**config.mk**
```make
export PLATFORM = asap7
export DESIGN_NAME = memoria_sequencia_n
export DESIGN_NICKNAME = d
export VERILOG_FILES = /design/src/rtl/memoria_sequencia_n.sv
export SDC_FILE = /design/constraint.sdc
export NUM_CORES = 1
export LEC_CHECK = 0
export BUFFER_PORTS_ARGS = -buffer_cell BUFx4_ASAP7_75t_R
export CORE_MARGIN = 2
export CORE_UTILIZATION = 40
export CORNER = WC
export CTS_BUF_LIST = BUFx4_ASAP7_75t_R BUFx8_ASAP7_75t_R
export DETAILED_ROUTE_END_ITERATION = 8
export PLACE_DENSITY = 0.58
export REMOVE_ABC_BUFFERS = 1
export SYNTH_ARGS = -nofsm -noshare
export SYNTH_HDL_FRONTEND = slang
export SYNTH_SLANG_ARGS = --single-unit
```
**constraint.sdc**
```tcl
# times in ps, capacitances in fF
create_clock -name clock -period 600 [get_ports clock]
set_input_delay 90 -clock clock [delete_from_list [all_inputs] [get_ports clock]]
set_output_delay 90 -clock clock [all_outputs]
set_load 0.5 [all_outputs]
```
**src/rtl/memoria_sequencia_n.sv**
```systemverilog
// memoria_sequencia_n: memory-game sequence engine with its own control FSM.
// It holds a writable DEPTH x N_BOTOES sequence store and plays rounds 0..limite
// back on the LEDs with programmable on and off times. It then checks the player's
// presses against the store, with a per-press timeout. In desafio mode the player
// appends one new entry per round.
// Ports:
//   clock, reset (async, active-low)   - clock and reset; the store survives reset
//   iniciar, modo_desafio, limite      - start a game; mode and last round are sampled on start
//   botoes                             - synchronised buttons
//   carga, carga_end, carga_dado       - store preload, honoured only when idle
//   leds, pronto                       - LED drive and end-of-game indication
//   acertou, errou, timeout            - result flags, held until the next start
//   db_estado/endereco/sequencia/memoria/jogada - debug visibility
module memoria_sequencia_n #(
    parameter int unsigned N_BOTOES  = 4,
    parameter int unsigned DEPTH     = 16,
    parameter int unsigned T_LED_ON  = 500,
    parameter int unsigned T_LED_OFF = 250,
    parameter int unsigned TIMEOUT   = 5000,
    localparam int unsigned AW       = $clog2(DEPTH)
) (
    input  logic                clock,
    input  logic                reset,
    input  logic                iniciar,
    input  logic                modo_desafio,
    input  logic [AW-1:0]       limite,
    input  logic [N_BOTOES-1:0] botoes,
    input  logic                carga,
    input  logic [AW-1:0]       carga_end,
    input  logic [N_BOTOES-1:0] carga_dado,
    output logic [N_BOTOES-1:0] leds,
    output logic                pronto,
    output logic                acertou,
    output logic                errou,
    output logic                timeout,
    output logic [3:0]          db_estado,
    output logic [AW-1:0]       db_endereco,
    output logic [AW-1:0]       db_sequencia,
    output logic [N_BOTOES-1:0] db_memoria,
    output logic [N_BOTOES-1:0] db_jogada
);

    localparam int unsigned T_MAX_P = (T_LED_ON > T_LED_OFF) ? T_LED_ON : T_LED_OFF;
    localparam int unsigned T_MAX   = (TIMEOUT > T_MAX_P) ? TIMEOUT : T_MAX_P;
    localparam int unsigned TW      = $clog2(T_MAX + 1);

    typedef enum logic [3:0] {
        OCIOSO      = 4'd0,
        PREVIEW_ON  = 4'd1,
        PREVIEW_OFF = 4'd2,
        ESPERA      = 4'd3,
        REGISTRA    = 4'd4,
        COMPARA     = 4'd5,
        GRAVA       = 4'd6,
        FIM_RODADA  = 4'd7,
        FIM_ACERTO  = 4'd8,
        FIM_ERRO    = 4'd9,
        FIM_TIMEOUT = 4'd10
    } estado_t;

    estado_t             r_estado,    w_estado_n;
    logic [AW-1:0]       r_endereco,  w_endereco_n;
    logic [AW-1:0]       r_sequencia, w_sequencia_n;
    logic [TW-1:0]       r_timer,     w_timer_n;
    logic                r_modo,      w_modo_n;
    logic [AW-1:0]       r_limite,    w_limite_n;
    logic                r_acertou,   w_acertou_n;
    logic                r_errou,     w_errou_n;
    logic                r_timeout,   w_timeout_n;
    logic [N_BOTOES-1:0] r_jogada;
    logic                r_algum_q;
    logic [N_BOTOES-1:0] r_mem [DEPTH];

    logic [N_BOTOES-1:0] w_mem_rd;
    logic [N_BOTOES-1:0] w_leds;
    logic [AW-1:0]       w_ultimo;
    logic                w_press;
    logic                w_inicio;
    logic                w_grava;
    logic                w_carga_ok;

    // A press is the idle-to-any-button transition; a held button never re-triggers
    assign w_press  = (|botoes) & ~r_algum_q;
    assign w_mem_rd = r_mem[r_endereco];
    // Last previewed index: desafio rounds preview only the entries before the new one
    assign w_ultimo = r_modo ? (r_sequencia - 1'b1) : r_sequencia;

    // State and datapath registers
    always_ff @(posedge clock or negedge reset) begin
        if (!reset) begin
            r_estado    <= OCIOSO;
            r_endereco  <= '0;
            r_sequencia <= '0;
            r_timer     <= '0;
            r_modo      <= 1'b0;
            r_limite    <= '0;
            r_acertou   <= 1'b0;
            r_errou     <= 1'b0;
            r_timeout   <= 1'b0;
            r_jogada    <= '0;
            r_algum_q   <= 1'b0;
        end else begin
            r_estado    <= w_estado_n;
            r_endereco  <= w_endereco_n;
            r_sequencia <= w_sequencia_n;
            r_timer     <= w_timer_n;
            r_modo      <= w_modo_n;
            r_limite    <= w_limite_n;
            r_acertou   <= w_acertou_n;
            r_errou     <= w_errou_n;
            r_timeout   <= w_timeout_n;
            r_algum_q   <= |botoes;
            if (r_estado == ESPERA && w_press) begin
                r_jogada <= botoes;
            end
        end
    end

    // Sequence store: no reset so contents survive a mid-game reset
    always_ff @(posedge clock) begin
        if (w_grava) begin
            r_mem[r_endereco] <= r_jogada;
        end else if (w_carga_ok) begin
            r_mem[carga_end] <= carga_dado;
        end
    end

    // Next-state and output decode
    always_comb begin
        w_estado_n    = r_estado;
        w_endereco_n  = r_endereco;
        w_sequencia_n = r_sequencia;
        w_timer_n     = r_timer;
        w_modo_n      = r_modo;
        w_limite_n    = r_limite;
        w_acertou_n   = r_acertou;
        w_errou_n     = r_errou;
        w_timeout_n   = r_timeout;
        w_leds        = '0;
        w_inicio      = 1'b0;
        w_grava       = 1'b0;
        w_carga_ok    = 1'b0;

        unique case (r_estado)
            OCIOSO: begin
                w_carga_ok = carga;
                w_inicio   = iniciar;
            end
            PREVIEW_ON: begin
                w_leds = w_mem_rd;
                if (r_timer == TW'(T_LED_ON - 1)) begin
                    w_timer_n  = '0;
                    w_estado_n = PREVIEW_OFF;
                end else begin
                    w_timer_n = r_timer + 1'b1;
                end
            end
            PREVIEW_OFF: begin
                if (r_timer == TW'(T_LED_OFF - 1)) begin
                    w_timer_n = '0;
                    if (r_endereco == w_ultimo) begin
                        w_endereco_n = '0;
                        w_estado_n   = ESPERA;
                    end else begin
                        w_endereco_n = r_endereco + 1'b1;
                        w_estado_n   = PREVIEW_ON;
                    end
                end else begin
                    w_timer_n = r_timer + 1'b1;
                end
            end
            ESPERA: begin
                w_leds = botoes;
                // A press on the last timer cycle still counts
                if (w_press) begin
                    w_estado_n = REGISTRA;
                end else if (r_timer == TW'(TIMEOUT - 1)) begin
                    w_timeout_n = 1'b1;
                    w_estado_n  = FIM_TIMEOUT;
                end else begin
                    w_timer_n = r_timer + 1'b1;
                end
            end
            REGISTRA: begin
                w_estado_n = COMPARA;
            end
            COMPARA: begin
                if (r_modo && (r_endereco == r_sequencia)) begin
                    w_estado_n = GRAVA;
                end else if (r_jogada != w_mem_rd) begin
                    w_errou_n  = 1'b1;
                    w_estado_n = FIM_ERRO;
                end else if (r_endereco == r_sequencia) begin
                    w_estado_n = FIM_RODADA;
                end else begin
                    w_endereco_n = r_endereco + 1'b1;
                    w_timer_n    = '0;
                    w_estado_n   = ESPERA;
                end
            end
            GRAVA: begin
                w_grava    = 1'b1;
                w_estado_n = FIM_RODADA;
            end
            FIM_RODADA: begin
                if (r_sequencia == r_limite) begin
                    w_acertou_n = 1'b1;
                    w_estado_n  = FIM_ACERTO;
                end else begin
                    w_sequencia_n = r_sequencia + 1'b1;
                    w_endereco_n  = '0;
                    w_timer_n     = '0;
                    w_estado_n    = PREVIEW_ON;
                end
            end
            FIM_ACERTO, FIM_ERRO, FIM_TIMEOUT: begin
                w_inicio = iniciar;
            end
            default: begin
                w_estado_n = OCIOSO;
            end
        endcase

        // Game start: desafio round 0 has nothing to preview
        if (w_inicio) begin
            w_endereco_n  = '0;
            w_sequencia_n = '0;
            w_timer_n     = '0;
            w_acertou_n   = 1'b0;
            w_errou_n     = 1'b0;
            w_timeout_n   = 1'b0;
            w_modo_n      = modo_desafio;
            w_limite_n    = limite;
            w_estado_n    = modo_desafio ? ESPERA : PREVIEW_ON;
        end
    end

    assign leds         = w_leds;
    assign pronto       = (r_estado == FIM_ACERTO) || (r_estado == FIM_ERRO) ||
                          (r_estado == FIM_TIMEOUT);
    assign acertou      = r_acertou;
    assign errou        = r_errou;
    assign timeout      = r_timeout;
    assign db_estado    = r_estado;
    assign db_endereco  = r_endereco;
    assign db_sequencia = r_sequencia;
    assign db_memoria   = w_mem_rd;
    assign db_jogada    = r_jogada;

endmodule

```
# [Yosys cells after proc, flatten, opt, wreduce, memory -nomap -nowiden]
# Memories as Yosys holds them, arrays and structs flattened.
# Cells that the tools add are included.
[word_totals] reg_bits=38 ramBits=64 input_bits=21 output_inout_bits=28 elab_cells=128 mem_count=1
[classes] n_addsub=4 n_eq_ne=30 n_mux=57 n_bitwise=2 n_reduce_logical=23
[mem_list] name="r_mem" words=16 width=4 rd=1 rd_clocked_by_memory_dff=0 write_ports=1 line="72" rtl="logic [N_BOTOES-1:0] r_mem [DEPTH];"
[op_table] operator="two-way mux 13 bit" n=9
[op_table] operator="two-way mux 4 bit" n=21
[op_table] operator="one-hot mux 13 bit (5 select lines)" n=1
[op_table] operator="one-hot mux 4 bit (8 select lines)" n=1
[op_table] operator="!= test 3 bit, second input constant" n=8
[op_table] operator="two-way mux 1 bit" n=20
[op_table] operator="== test 4 x 3 -> 1 bit, second input constant" n=4
[op_table] operator="adder 13 x 1 -> 13 bit, second input constant" n=1
[op_table] operator="== test 13 bit, second input constant" n=1
[op_table] operator="== test 13 x 8 -> 1 bit, second input constant" n=1
[op_table] operator="== test 13 x 9 -> 1 bit, second input constant" n=1
[op_table] operator="== test 4 bit" n=3
[op_table] operator="== test 4 bit, second input constant" n=3
[op_table] operator="one-hot mux 4 bit (3 select lines)" n=1
[op_table] operator="nonzero test 2 bit" n=6
[op_table] operator="OR reduction 4 bit" n=3
[op_table] operator="adder 4 x 1 -> 4 bit, second input constant" n=2
[op_table] operator="== test 4 x 2 -> 1 bit, second input constant" n=2
[op_table] operator="one-hot mux 4 bit (2 select lines)" n=1
[op_table] operator="AND reduction 7 bit" n=1
[op_table] operator="AND reduction 3 bit" n=2
[op_table] operator="AND reduction 6 bit" n=1
[op_table] operator="nonzero test 6 bit" n=1
[op_table] operator="== test 4 x 1 -> 1 bit, second input constant" n=1
[op_table] operator="15 further kinds" n=21

# [Logic depth before layout (Yosys ltp)]
# Gate-level depths: netlist (run 1).
[logic_depth] depth_word=7 ltp_mapped=12 ltp_nobuf=8

# [Worst setup path before layout (run 1)]
# OpenSTA, ideal clock, no wires.
[synth_path] path_kind="reg-to-reg" start="reg r_endereco[0], in the netlist db_endereco[0]" end="reg r_timer[11]" setup_ps=11.2 arrival_ps=629.4 required_ps=588.8 path_slack_ps=-40.5 stages_incl_launch_ff=13 path_buffers=4 period_less_slack_ps=640.5 path_cell_list="DFFASRHQNx1 -> BUFx6f -> BUFx12f -> AND2x2 -> AO21x1 -> AO22x1 -> AO32x1 -> OR5x1 -> OR4x1 -> BUFx6f -> OR3x1 -> AO32x1 -> BUFx2"
[synth_via] elab_chain_cells=4 elab_cells_between_ends=8 classes_between="eq/ne (5); reduce/logical (2); memory (1)"
[synth_lines] element="from (decl)" line="62" rtl="logic [AW-1:0] r_endereco, w_endereco_n;"
[synth_lines] element="from (signal assigned)" line="104" rtl="r_endereco <= w_endereco_n;"
[synth_lines] element="memory (16 x 4 bit) / == test 4 bit (equally long branches)"
[synth_lines] element="!= test 4 bit / logical AND 1 bit (equally long branches)" line="190, 188"
[synth_lines] element="!= test 3 bit (no line)"
[synth_lines] element="AND reduction 7 bit (no line) *"
[synth_lines] element="to (signal assigned)" line="106" rtl="r_timer <= w_timer_n;"
[synth_lines] element="to (decl)" line="64" rtl="logic [TW-1:0] r_timer, w_timer_n;"
# Every way passes the cells marked *; elsewhere a longest branch is shown, timed or not.
# A chain may end at the register's enable or synchronous reset.

# [Worst setup path in the final report (run 1)]
[layout_path] start="reg r_endereco[0], in the netlist db_endereco[0]" end="out leds[3]"
[layout_via] elab_chain_cells=2
[layout_lines] element="memory (16 x 4 bit)"
[layout_lines] element="one-hot mux 4 bit (2 select lines)" line="144" rtl="unique case (r_estado)"
[layout_lines] element="to (decl)" line="31" rtl="output logic [N_BOTOES-1:0] leds,"
# Every way passes these cells.

==> results of run 1 <==
cells by family (layout without fill, tap and decap cells):
family,Yosys count,after routing
simple gates,310,310
compound gates,218,218
buf+inv,104,191
flops,102,102
xor+xnor,10,10
fa+ha+maj,1,1
other cells,1,38
critical path, delay by kind of cell (launching register included):
kind                   cells  cell delay, ps
AND/OR/NAND/NOR            3             107
buffers and inverters      4             133
flip-flops                 1             120
AO/OA/AOI/OAI              3             127
power by group through the flow:
stage	Sequential, uW	Clock, uW	Combinational [uW]
floorplan	294	0	323
global placement	289	0	465
detailed placement	289	0	471
CTS	280	92.0	517
global route	284	96.3	544
finish	280	91.2	521
stage by stage:
stage,utilization (%),worst slack (ps),TNS [ps],total power (uW),instance area (um^2)
6_report,47.47,-83.82,-1932,892.2,109.3
3_5_place_dp,45.16,-40.80,-679.6,759.8,104.0
3_3_place_gp,45.16,-32.52,-562.2,753.7,104.0
2_1_floorplan,-,-277.1,-6112,616.7,91.23
5_1_grt,47.47,-95.64,-2171,924.2,109.3
4_1_cts,47.38,-82.76,-1751,888.9,109.1
synth_stat cells (all sizes together) (4+ instances only):
cell	instances
AOI21	67
OA211	16
DFFHQN	64
AND4	7
OAI21	11
DFFASRHQN	38
AO21	58
NOR2	32
AO32	16
OA21	19
XNOR2	7
AO22	13
INV	52
NOR3	4
NAND2	54
BUF	52
OR5	9
OR2	20
AND3	47
AO221	6
AO33	4
OR4	12
AND2	93
OR3	30
layout make-up:
type	count	share of cell area, %
clock buffer	10	1.000
clock inverter	6	0.9337
inverter	52	2.121
multi-input combinational	539	50.21
sequential	102	30.25
tap	112	2.988
tie	38	1.521
timing repair buffer	123	10.98
state kept, by name, summed over array words and instances, names as in the netlist, 4 cells and up:
signal and count:
r_mem 64, db_endereco 4, db_sequencia 4, db_estado 4
r_limite 4, db_jogada 4, r_timer 13
per-layer routing:
metal  vias up  GRT usage [%]
M1        2803              -
M2        4079          17.13
M3         417          16.70
M4          43          1.583
M5           0          1.475
M6           0              0
M7           -              0
path summary, 6_finish.rpt:
path                                start            to  slack [ps]  depth (start not counted)
min reg2reg                  r_mem[12][0]  r_mem[12][0]          76                          1
max reg2reg                db_endereco[0]    r_timer[5]         -78                         12
min in group clock              limite[1]   r_limite[1]          23                          2
max in group asynchronous           reset   r_timer[12]         544                          1
max                        db_endereco[0]       leds[3]         -84                         10
min                                 reset   r_limite[0]           8                          1
repair_timing:
item                                    CTS  global route
cloned                                    3             0
pin swaps                                17             8
hold buffers                              0             0
setup buffers                            15             2
endpoints found under the setup margin   29            29
endpoints found under the hold margin     0             0
resized for setup                        54             5
==> impl_results.md, run 1 <==
* Syn Inst Count at 746
* Fin cells at around 980
* Global Route Usage Sum at 7.664%
* Most frequent cells in the layout: AND2x2 (85), AOI21x1 (67), DFFHQNx1 (64), AO21x1 (58), NAND2x1 (52)
* Largest family of logic cells by synthesized area: simple AND/OR/NAND/NOR gates
* Worst-Skew Late Latency at 101 ps
* Post-synthesis simple-gate area fraction at 29.92%
* Critical Path Source Type: flip-flop
* CTS buffer count at 9
* DR top layer: M5
* DRT Wirelength at around 2400 um
* Die Span X at 19.31 um
* Period utilisation layout at 114.0%
* Xor/xnor share of the synthesized area at between 1.5 and 2%
* Sw power at ~360 uW
* DR WL/cell at 2.414 um
* Seq cells post-synth at 102
* Required time of the critical path at 510 ps
* Final Skew at 10.58 ps
* Crit. End Element: primary output
* Most frequent CP cell: BUFx6f
* DRC violations left at 0
* Arrival time worst endpoint at 594 ps
* DRT antenna net count at 0
* Post-synth top area share at 19.90%
* Hold Path Class: in -> async
* Die Height at 19.31 um
* Run status: finished with violations
* Fraction of layout cells with a size suffix above 1 at 36.67%
* Sequential cell area at 33.07 um^2
* Final worst path period need at around 700 ps
* Worst stage delay on the critical path at 121 ps
* Commonest non-fill, non-tap cell in the layout: AND2x2
* Clock transition at the registers of the reported paths at between 50 and 60 ps
* Min Hold Slack at 8.290 ps
* Worst VDD drop at 2.842 mV
* Sw Share at around 40%
* M4 WL post-DR at 186 um
* Int Pwr at approximately 530 uW
* Hold Vio Cnt, Final at 0
* DR iter-0 viols at roughly 140
* Adder-Cell Fraction of Synth Area at less than 1%
* Placed Cells at 948
* Starting Density at 40.72%
* M3 WL at 1222 um
* Slowest CP cell: DFFASRHQNx1
* Worst slew pin tran at ~230 ps
* Max-cap violations at 0
* WS Path Type: reg -> out
* Area contributors post-synth: DFFHQNx1 (20%), DFFASRHQNx1 (15%), AND2x2 (8.7%), AOI21x1 (8.3%), AO21x1 (5.4%)
* Pwr dens at 8163 nW/um^2
* Fillers at 1235
* Grt ovf at 0
* Synth Warn # at 1
* RePlAce Congestion at 0.6070
* Synthesis-to-layout area growth at 16.58%
* Fin. max-slew vios at 0
* Post-synth ARST share at 37.25%
* Failing checks: negative setup slack
* Sequential share of the synthesized area at 35.27%
* Ys flop type: DFFHQNx1
* Drt via density at 7.477
* Clock Tree Buf Depth at 2
* Port-buffer cells at 48
* Slew headroom at 29.13%
* N_diodes at 0
* CP cell instances: BUFx6f > BUFx12f > AND2x4 > AO21x1 > AO22x2 > BUFx3 > OR3x1 > NAND2x1 > OA211x2 > BUFx6f
* Post-DP HPWL at 1792 um
* Routed M2 length at 921 um
* Fin nets at 886
* Leak at 1.364 uW
* Cell taking the most area after synthesis: DFFHQNx1
* Clk pwr share at about a tenth
* Syn Area/Cell at 0.1257 um^2
* Routed vias at 7342
* Pin count of the biggest net entering global routing at 39
* CTS tree: done
* Synth cell types at 38
* CP max FO at 8
* Comb power frac at 58.3%
* Max Fclk at 1462 MHz
* Htree depth at 3
* Final worst setup slack at -83.82 ps
* Area of the multi-input gates at 54.88 um^2
* Die area at 372.9 um^2
* Mapped cell area at between 90 and 100 um^2
* Seq pwr share at 31.4%
* First-pass GRT wire length at 3622 um
* Vias in the first global route at slightly below 7k
* Initial DRT Pass Iterations at 4
* Setup violations, final at 29
* Compound-gate portion of the synthesized area at 26.01%
* I/O pin cnt at 49
* Core area at ~230 um^2
* Clock Root Buffer: BUFx4
* Row count at 56
* RSZ-0062 raised after global routing: yes
* Sink Count at 102
Note: power is estimated with default switching activity, not from simulation.
==> inputs of run 2 (changes only) <==
--- a/config.mk
+++ b/config.mk
@@ -11,7 +11,7 @@
 export CORNER = WC
 export CTS_BUF_LIST = BUFx4_ASAP7_75t_R BUFx8_ASAP7_75t_R
 export DETAILED_ROUTE_END_ITERATION = 8
-export PLACE_DENSITY = 0.58
+export PLACE_DENSITY_LB_ADDON = 0.08
 export REMOVE_ABC_BUFFERS = 1
 export SYNTH_ARGS = -nofsm -noshare
 export SYNTH_HDL_FRONTEND = slang
==> run 2 against run 1 <==
  * The run still ends with negative setup slack unresolved
  * Critical endpoint unchanged
  * Clock power down 3.3%
  * Hold slack worse by 3.3 ps
  * Sequential power about the same
  * Largest power group unchanged
  * Combinational power up 4.6%
  * Maximum frequency up 1.3%
  * Clock skew down 1.2 ps
  * Utilization up 0.74 points
  * Register-to-register slack better by 4 ps
==> impl_results.md, run 2 (synthesis results as in run 1) <==
* Clock transition at the registers of the reported paths at 48 ps (was 50 ps)
* Fin nets at 893 (was 886)
* Pwr Total at 911.2 uW (was 892.2 uW)
* Setup violations, final at 29 (unchanged)
* Port-buffer cells at 48 (unchanged)
* Max-cap violations at 0 (unchanged)
* Sink Count at 102 (unchanged)
* Global Route Usage Sum at 7.883% (was 7.664%)
* RSZ-0062 raised after global routing: yes (unchanged)
* Routed vias at 7306 (was 7342)
* Row count at 56 (unchanged)
* Worst VDD drop at 2.551 mV (was 2.842 mV)
* Crit. End Element: primary output (unchanged)
* Initial DRT Pass Iterations at 4 (unchanged)
* Htree depth at 3 (unchanged)
* Hold Buf Count CTS at 0 (unchanged)
* Die Span X at 19.31 um (unchanged)
* Failing checks: negative setup slack (unchanged)
* Vias in the first global route at 6782 (was 6843)
* Grt ovf at 0 (unchanged)
* Fraction of layout cells with a size suffix above 1 at 37.40% (was 36.67%)
* Synthesis-to-layout area growth at 18.40% (was 16.58%)
* Commonest non-fill, non-tap cell in the layout: AND2x2 (unchanged)
* Top reg by flops: r_mem (unchanged)
* Placed Cells at 950 (was 948)
* Most frequent cells in the layout: AND2x2 (84), AOI21x1 (67), DFFHQNx1 (64), AO21x1 (58) (was AND2x2 (85), AOI21x1 (67), DFFHQNx1 (64), AO21x1 (58), NAND2x1 (52))
* DR iter-0 viols at 162 (was 137)
* DRT antenna net count at 0 (unchanged)
* Worst-Skew Late Latency at 102 ps (was 101 ps)
* Period utilisation layout at 112.5% (was 114.0%)
* First-pass GRT wire length at 3702 um (was 3622 um)
* Final worst setup slack at -74.91 ps (was -83.82 ps)
* Pin count of the biggest net entering global routing at 39 (unchanged)
* DRC violations left at 0 (unchanged)
* Final worst path period need at 674.9 ps (was 683.8 ps)
* I/O pin cnt at 49 (unchanged)
* Drt via density at 7.387 (was 7.477)
* Fin. max-slew vios at 0 (unchanged)
* RePlAce Congestion at 0.5786 (was 0.6070)
* Leak at 1.409 uW (was 1.364 uW)
* Fin cells at 989 (was 982)
* Worst slew pin tran at 218.9 ps (was 226.8 ps)
* Clock Tree Buf Depth at 2 (unchanged)
* Post-DP HPWL at 1806 um (was 1792 um)
* Place WS at -29.68 ps (was -40.80 ps)
* Max Fclk at 1482 MHz (was 1462 MHz)
* Largest register FFs at 64 (unchanged)
* Hold Path Class: in -> async (unchanged)
* WS Path Type: reg -> out (unchanged)
* Clock Root Buffer: BUFx4 (unchanged)
* Die area at 372.9 um^2 (unchanged)
* DRT Wirelength at 2429 um (was 2371 um)
* Run status: finished with violations (unchanged)
* Hold Vio Cnt, Final at 0 (unchanged)
* N_diodes at 0 (unchanged)
* Starting Density at 40.72% (unchanged)
* Critical Path Source Type: flip-flop (unchanged)
* Pwr dens at 8208 nW/um^2 (was 8163 nW/um^2)
* Slew headroom at 31.60% (was 29.13%)
* Final Skew at 9.403 ps (was 10.58 ps)
* Core area at 230.2 um^2 (unchanged)
* CTS buffer count at 9 (unchanged)
* Required time of the critical path at 510 ps (about the same)
* Die Height at 19.31 um (unchanged)
* Largest registers: r_mem x64, r_timer x13 (unchanged)
* CTS tree: done (unchanged)
* DR WL/cell at 2.456 um (was 2.414 um)
* Arrival time worst endpoint at 585 ps (was 594 ps)
* CP max FO at 7 (was 8)
run 2: cell types whose count changed in the layout (fill, tap and decap cells not counted), moves of 2 or more:
cell     before  now
BUFx6f       15   26
BUFx4        50   53
BUFx4f        3    0
BUFx12f       2    4
BUFx2        46   44
BUFx3        16   14
INVx4         1    3
run 2: area by class of cell:
cell class | count | area [um^2]
sequential | 102 | 33.07
clock buffer | 11 | 1.123
fill | 1228 | 119.2
inverter | 52 | 2.318
multi-input combinational | 539 | 55.08
timing repair buffer | 130 | 13.56
clock inverter | 5 | 0.9331
tie | 38 | 1.662
tap | 112 | 3.266
run 2: worst max-delay path, stage by stage (launching register included):
cell and delay, ps:
DFFASRHQNx1 114, BUFx3 49, BUFx6f 35, AND2x4 30, AO21x1 32, AO22x2 44, BUFx3 30, OR3x1 46
NAND2x1 31, OA211x2 48, BUFx6f 24
run 2: timing repair:
item                       in CTS  in global routing
setup buffers                  15                  4
pin swaps                      28                 22
gates cloned                    7                  0
setup endpoints to repair      28                 29
gates resized for setup        78                 10
run 2: worst paths after layout:
| check | from | to | slack [ps] | cells past startpoint |
|---|---|---|---|---|
| max | db_endereco[0] | leds[3] | -75 | 10 |
| min | reset | r_limite[1] | 5 | 1 |
| max reg2reg | db_endereco[0] | r_timer[1] | -74 | 11 |
| min reg2reg | r_mem[10][1] | r_mem[10][1] | 76 | 1 |
| max in group asynchronous | reset | r_timer[2] | 540 | 1 |
| min in group clock | limite[3] | r_limite[3] | 25 | 2 |
run 2: routing by layer:
metal	part of all wire, %	wire length [um]	GRT usage (%)	up-vias
M1	-	-	-	2816
M2	39	959	17.65	4063
M3	51	1243	17.02	388
M4	7.7	186	2.142	39
M5	1.6	40	1.193	0
M6	0	0	0	0
M7	0	0	0	-
run 2: report_power, final:
group / internal [uW] / leakage (uW) / switching [uW]
combinational: 281 / 1.09 / 263
sequential: 234 / 0.290 / 44.6
clock: 30.4 / 0.0267 / 57.9
run 2: metrics by stage:
step / setup TNS, ps / util [%] / instance area (um^2) / hold slack, ps
floorplan: -6112 / - / 91.23 / 61.75
global placement: -371.3 / 45.27 / 104.2 / 76.26
detailed placement: -452.2 / 45.27 / 104.2 / 77.07
CTS: -1713 / 48.01 / 110.5 / 9.144
global route: -2162 / 48.21 / 111.0 / 3.630
finish: -1803 / 48.21 / 111.0 / 4.998
==> inputs of run 3 (changes only) <==
--- a/config.mk
+++ b/config.mk
@@ -13,6 +13,7 @@
 export DETAILED_ROUTE_END_ITERATION = 8
 export PLACE_DENSITY_LB_ADDON = 0.08
 export REMOVE_ABC_BUFFERS = 1
+export SKIP_LAST_GASP = 1
 export SYNTH_ARGS = -nofsm -noshare
 export SYNTH_HDL_FRONTEND = slang
 export SYNTH_SLANG_ARGS = --single-unit
==> run 3 against run 2 <==
  * The flow still finishes with violations (negative setup slack)
  * Setup slack got worse by 0.21 ps
  * Die area unchanged
  * Sequential power hardly changed
  * Critical path type is now reg -> reg
  * Largest power group unchanged
==> impl_results.md, run 3 (synthesis results as in run 1) <==
* RSZ-0062 raised after global routing: yes (unchanged)
* N_diodes at 0 (unchanged)
* Routed vias at 7329 (was 7306)
* Failing checks: negative setup slack (unchanged)
* Final Skew at 9.004 ps (was 9.403 ps)
* Core area at 230.2 um^2 (unchanged)
* Starting Density at 40.72% (unchanged)
* Hold Vio Cnt, Final at 0 (unchanged)
* Worst VDD drop at 2.491 mV (was 2.551 mV)
* Grt ovf at 0 (unchanged)
* First-pass GRT wire length at 3696 um (was 3702 um)
* Post-DP HPWL at 1806 um (unchanged)
* Global Route Usage Sum at 7.870% (was 7.883%)
* DRC violations left at 0 (unchanged)
* Most frequent CP cell: BUFx6f
* Clock Root Buffer: BUFx4 (unchanged)
* CTS buffer count at 9 (unchanged)
* Slowest CP cell: DFFASRHQNx1 (unchanged)
* Place WS at -29.68 ps (unchanged)
* DR iter-0 viols at 163 (was 162)
* Pin count of the biggest net entering global routing at 39 (unchanged)
* Busiest grt layer: M2 (unchanged)
* CTS tree: done (unchanged)
* Worst stage delay on the critical path at 114 ps (about the same)
* Slew headroom at 31.48% (was 31.60%)
* Reg2reg setup slack at -75 ps (was -74 ps)
* RePlAce Congestion at 0.5786 (unchanged)
* Max Fclk at 1481 MHz (was 1482 MHz)
* Synthesis-to-layout area growth at 18.27% (was 18.40%)
* DR WL/cell at 2.456 um (about the same)
* Crit. End Element: flip-flop (was primary output)
* CP max FO at 7 (unchanged)
* Hold Buf Count CTS at 0 (unchanged)
* Critical Path Source Type: flip-flop (unchanged)
* Clock Tree Buf Depth at 2 (unchanged)
* Die area at 372.9 um^2 (unchanged)
* Row count at 56 (unchanged)
* Fin. max-slew vios at 0 (unchanged)
* Pwr dens at 8201 nW/um^2 (was 8208 nW/um^2)
* Final worst setup slack at -75.12 ps (was -74.91 ps)
* Final worst path period need at 675.1 ps (was 674.9 ps)
* Crit path max-delay family: simple AND/OR/NAND/NOR gates (was buffers and inverters)
* Fraction of layout cells with a size suffix above 1 at 37.36% (was 37.40%)
* CP cell instances: BUFx3 > BUFx6f > AND2x4 > AO21x1 > AO221x1 > AO33x2 > OR5x1 > OR4x2 > BUFx6f > OR3x1 > AO32x1 (was BUFx3 > BUFx6f > AND2x4 > AO21x1 > AO22x2 > BUFx3 > OR3x1 > NAND2x1 > OA211x2 > BUFx6f)
* Clock transition at the registers of the reported paths at 48 ps (about the same)
* Die Span X at 19.31 um (unchanged)
* Htree depth at 3 (unchanged)
* Initial DRT Pass Iterations at 4 (unchanged)
* Worst-Skew Late Latency at 102 ps (about the same)
* Top reg by flops: r_mem (unchanged)
* DRT Wirelength at 2431 um (was 2429 um)
* Hold Path Class: in -> async (unchanged)
* Port-buffer cells at 48 (unchanged)
* I/O pin cnt at 49 (unchanged)
* Setup violations, final at 29 (unchanged)
* Arrival time worst endpoint at 770 ps (was 585 ps)
* Vias in the first global route at 6753 (was 6782)
* Required time of the critical path at 695 ps (was 510 ps)
* Largest register FFs at 64 (unchanged)
* GR Util M2 at 17.59% (was 17.65%)
* WS Path Type: reg -> reg (was reg -> out)
* Routing usage on M4 at 2.216% (was 2.142%)
* Most frequent cells in the layout: AND2x2 (85), AOI21x1 (67), DFFHQNx1 (64), AO21x1 (58) (was AND2x2 (84), AOI21x1 (67), DFFHQNx1 (64), AO21x1 (58))
* Run status: finished with violations (unchanged)
* Leak at 1.405 uW (was 1.409 uW)
* Sink Count at 102 (unchanged)
* DRT antenna net count at 0 (unchanged)
* Setup tns final at -1811 ps (was -1803 ps)
* Largest registers: r_mem x64, r_timer x13 (unchanged)
* Commonest non-fill, non-tap cell in the layout: AND2x2 (unchanged)
* Max-cap violations at 0 (unchanged)
* GR Layer Usage M3 at 16.95% (was 17.02%)
* Period utilisation layout at 112.5% (about the same)
* Worst slew pin tran at 219.3 ps (was 218.9 ps)
* Drt via density at 7.403 (was 7.387)
* Worst path bufs/invs at 3 (was 4)
* Fin nets at 894 (was 893)
* Die Height at 19.31 um (unchanged)
==> run 3: cell type report <==
cell class              count  area, um^2
clock buffers              11       1.123
tie cells                  38       1.662
well taps                 112       3.266
repair buffers            131       13.52
inverters                  52       2.318
flip-flops and latches    102       33.07
clock inverters             5      0.9331
multi-input cells         539       55.01
fillers                  1231       119.4
==> run 3: worst reg2reg max path, delay by kind of cell, from the launching register on <==
| family | cells | stage delay, ps |
|---|---|---|
| AO/OA/AOI/OAI | 4 | 190 |
| buffers and inverters | 3 | 129 |
| flip-flops | 1 | 114 |
| AND/OR/NAND/NOR | 4 | 238 |
==> run 3: where the power goes <==
group / internal [uW] / switching, uW
combinational: 280 / 261
clock: 30.4 / 57.9
sequential: 233 / 45.4
==> run 3: path summary, 6_finish.rpt <==
| check | endpoint | startpoint | cells after the start |
|---|---|---|---|
| hold reg to reg | r_mem[10][1] | r_mem[10][1] | 1 |
| min in group clock | r_limite[3] | limite[3] | 2 |
| max in group asynchronous | r_timer[8] | reset | 1 |
| setup reg to reg | r_timer[1] | db_endereco[0] | 11 |
| setup / recovery | r_timer[1] | db_endereco[0] | 11 |
| hold / removal | r_limite[1] | reset | 1 |
==> run 3: per-layer routing <==
layer | share of wire, % | routed length, um | vias to the layer above
M1 | - | - | 2818
M2 | 39 | 949 | 4067
M3 | 51 | 1238 | 411
M4 | 8.4 | 205 | 33
M5 | 1.6 | 38 | 0
M6 | 0 | 0 | 0
M7 | 0 | 0 | -
==> run 3: what timing repair did <==
item	4_1_cts	5_1_grt
resized for setup	61	23
setup buffers	15	5
endpoints found under the setup margin	28	29
pin swaps	27	22
gates cloned	7	0
==> run 3: stage by stage <==
stage          power [uW]  std cells  hold WS (ps)  cell area (um^2)  util [%]
6_report            909.5        990         5.650             110.9     48.16
5_1_grt             942.6        990         3.622             110.9     48.16
4_1_cts             897.2        987         9.144             109.8     47.70
3_5_place_dp        763.2        950         77.07             104.2     45.27
3_3_place_gp        758.6        950         76.26             104.2     45.27
2_1_floorplan       616.7        731         61.75             91.23         -
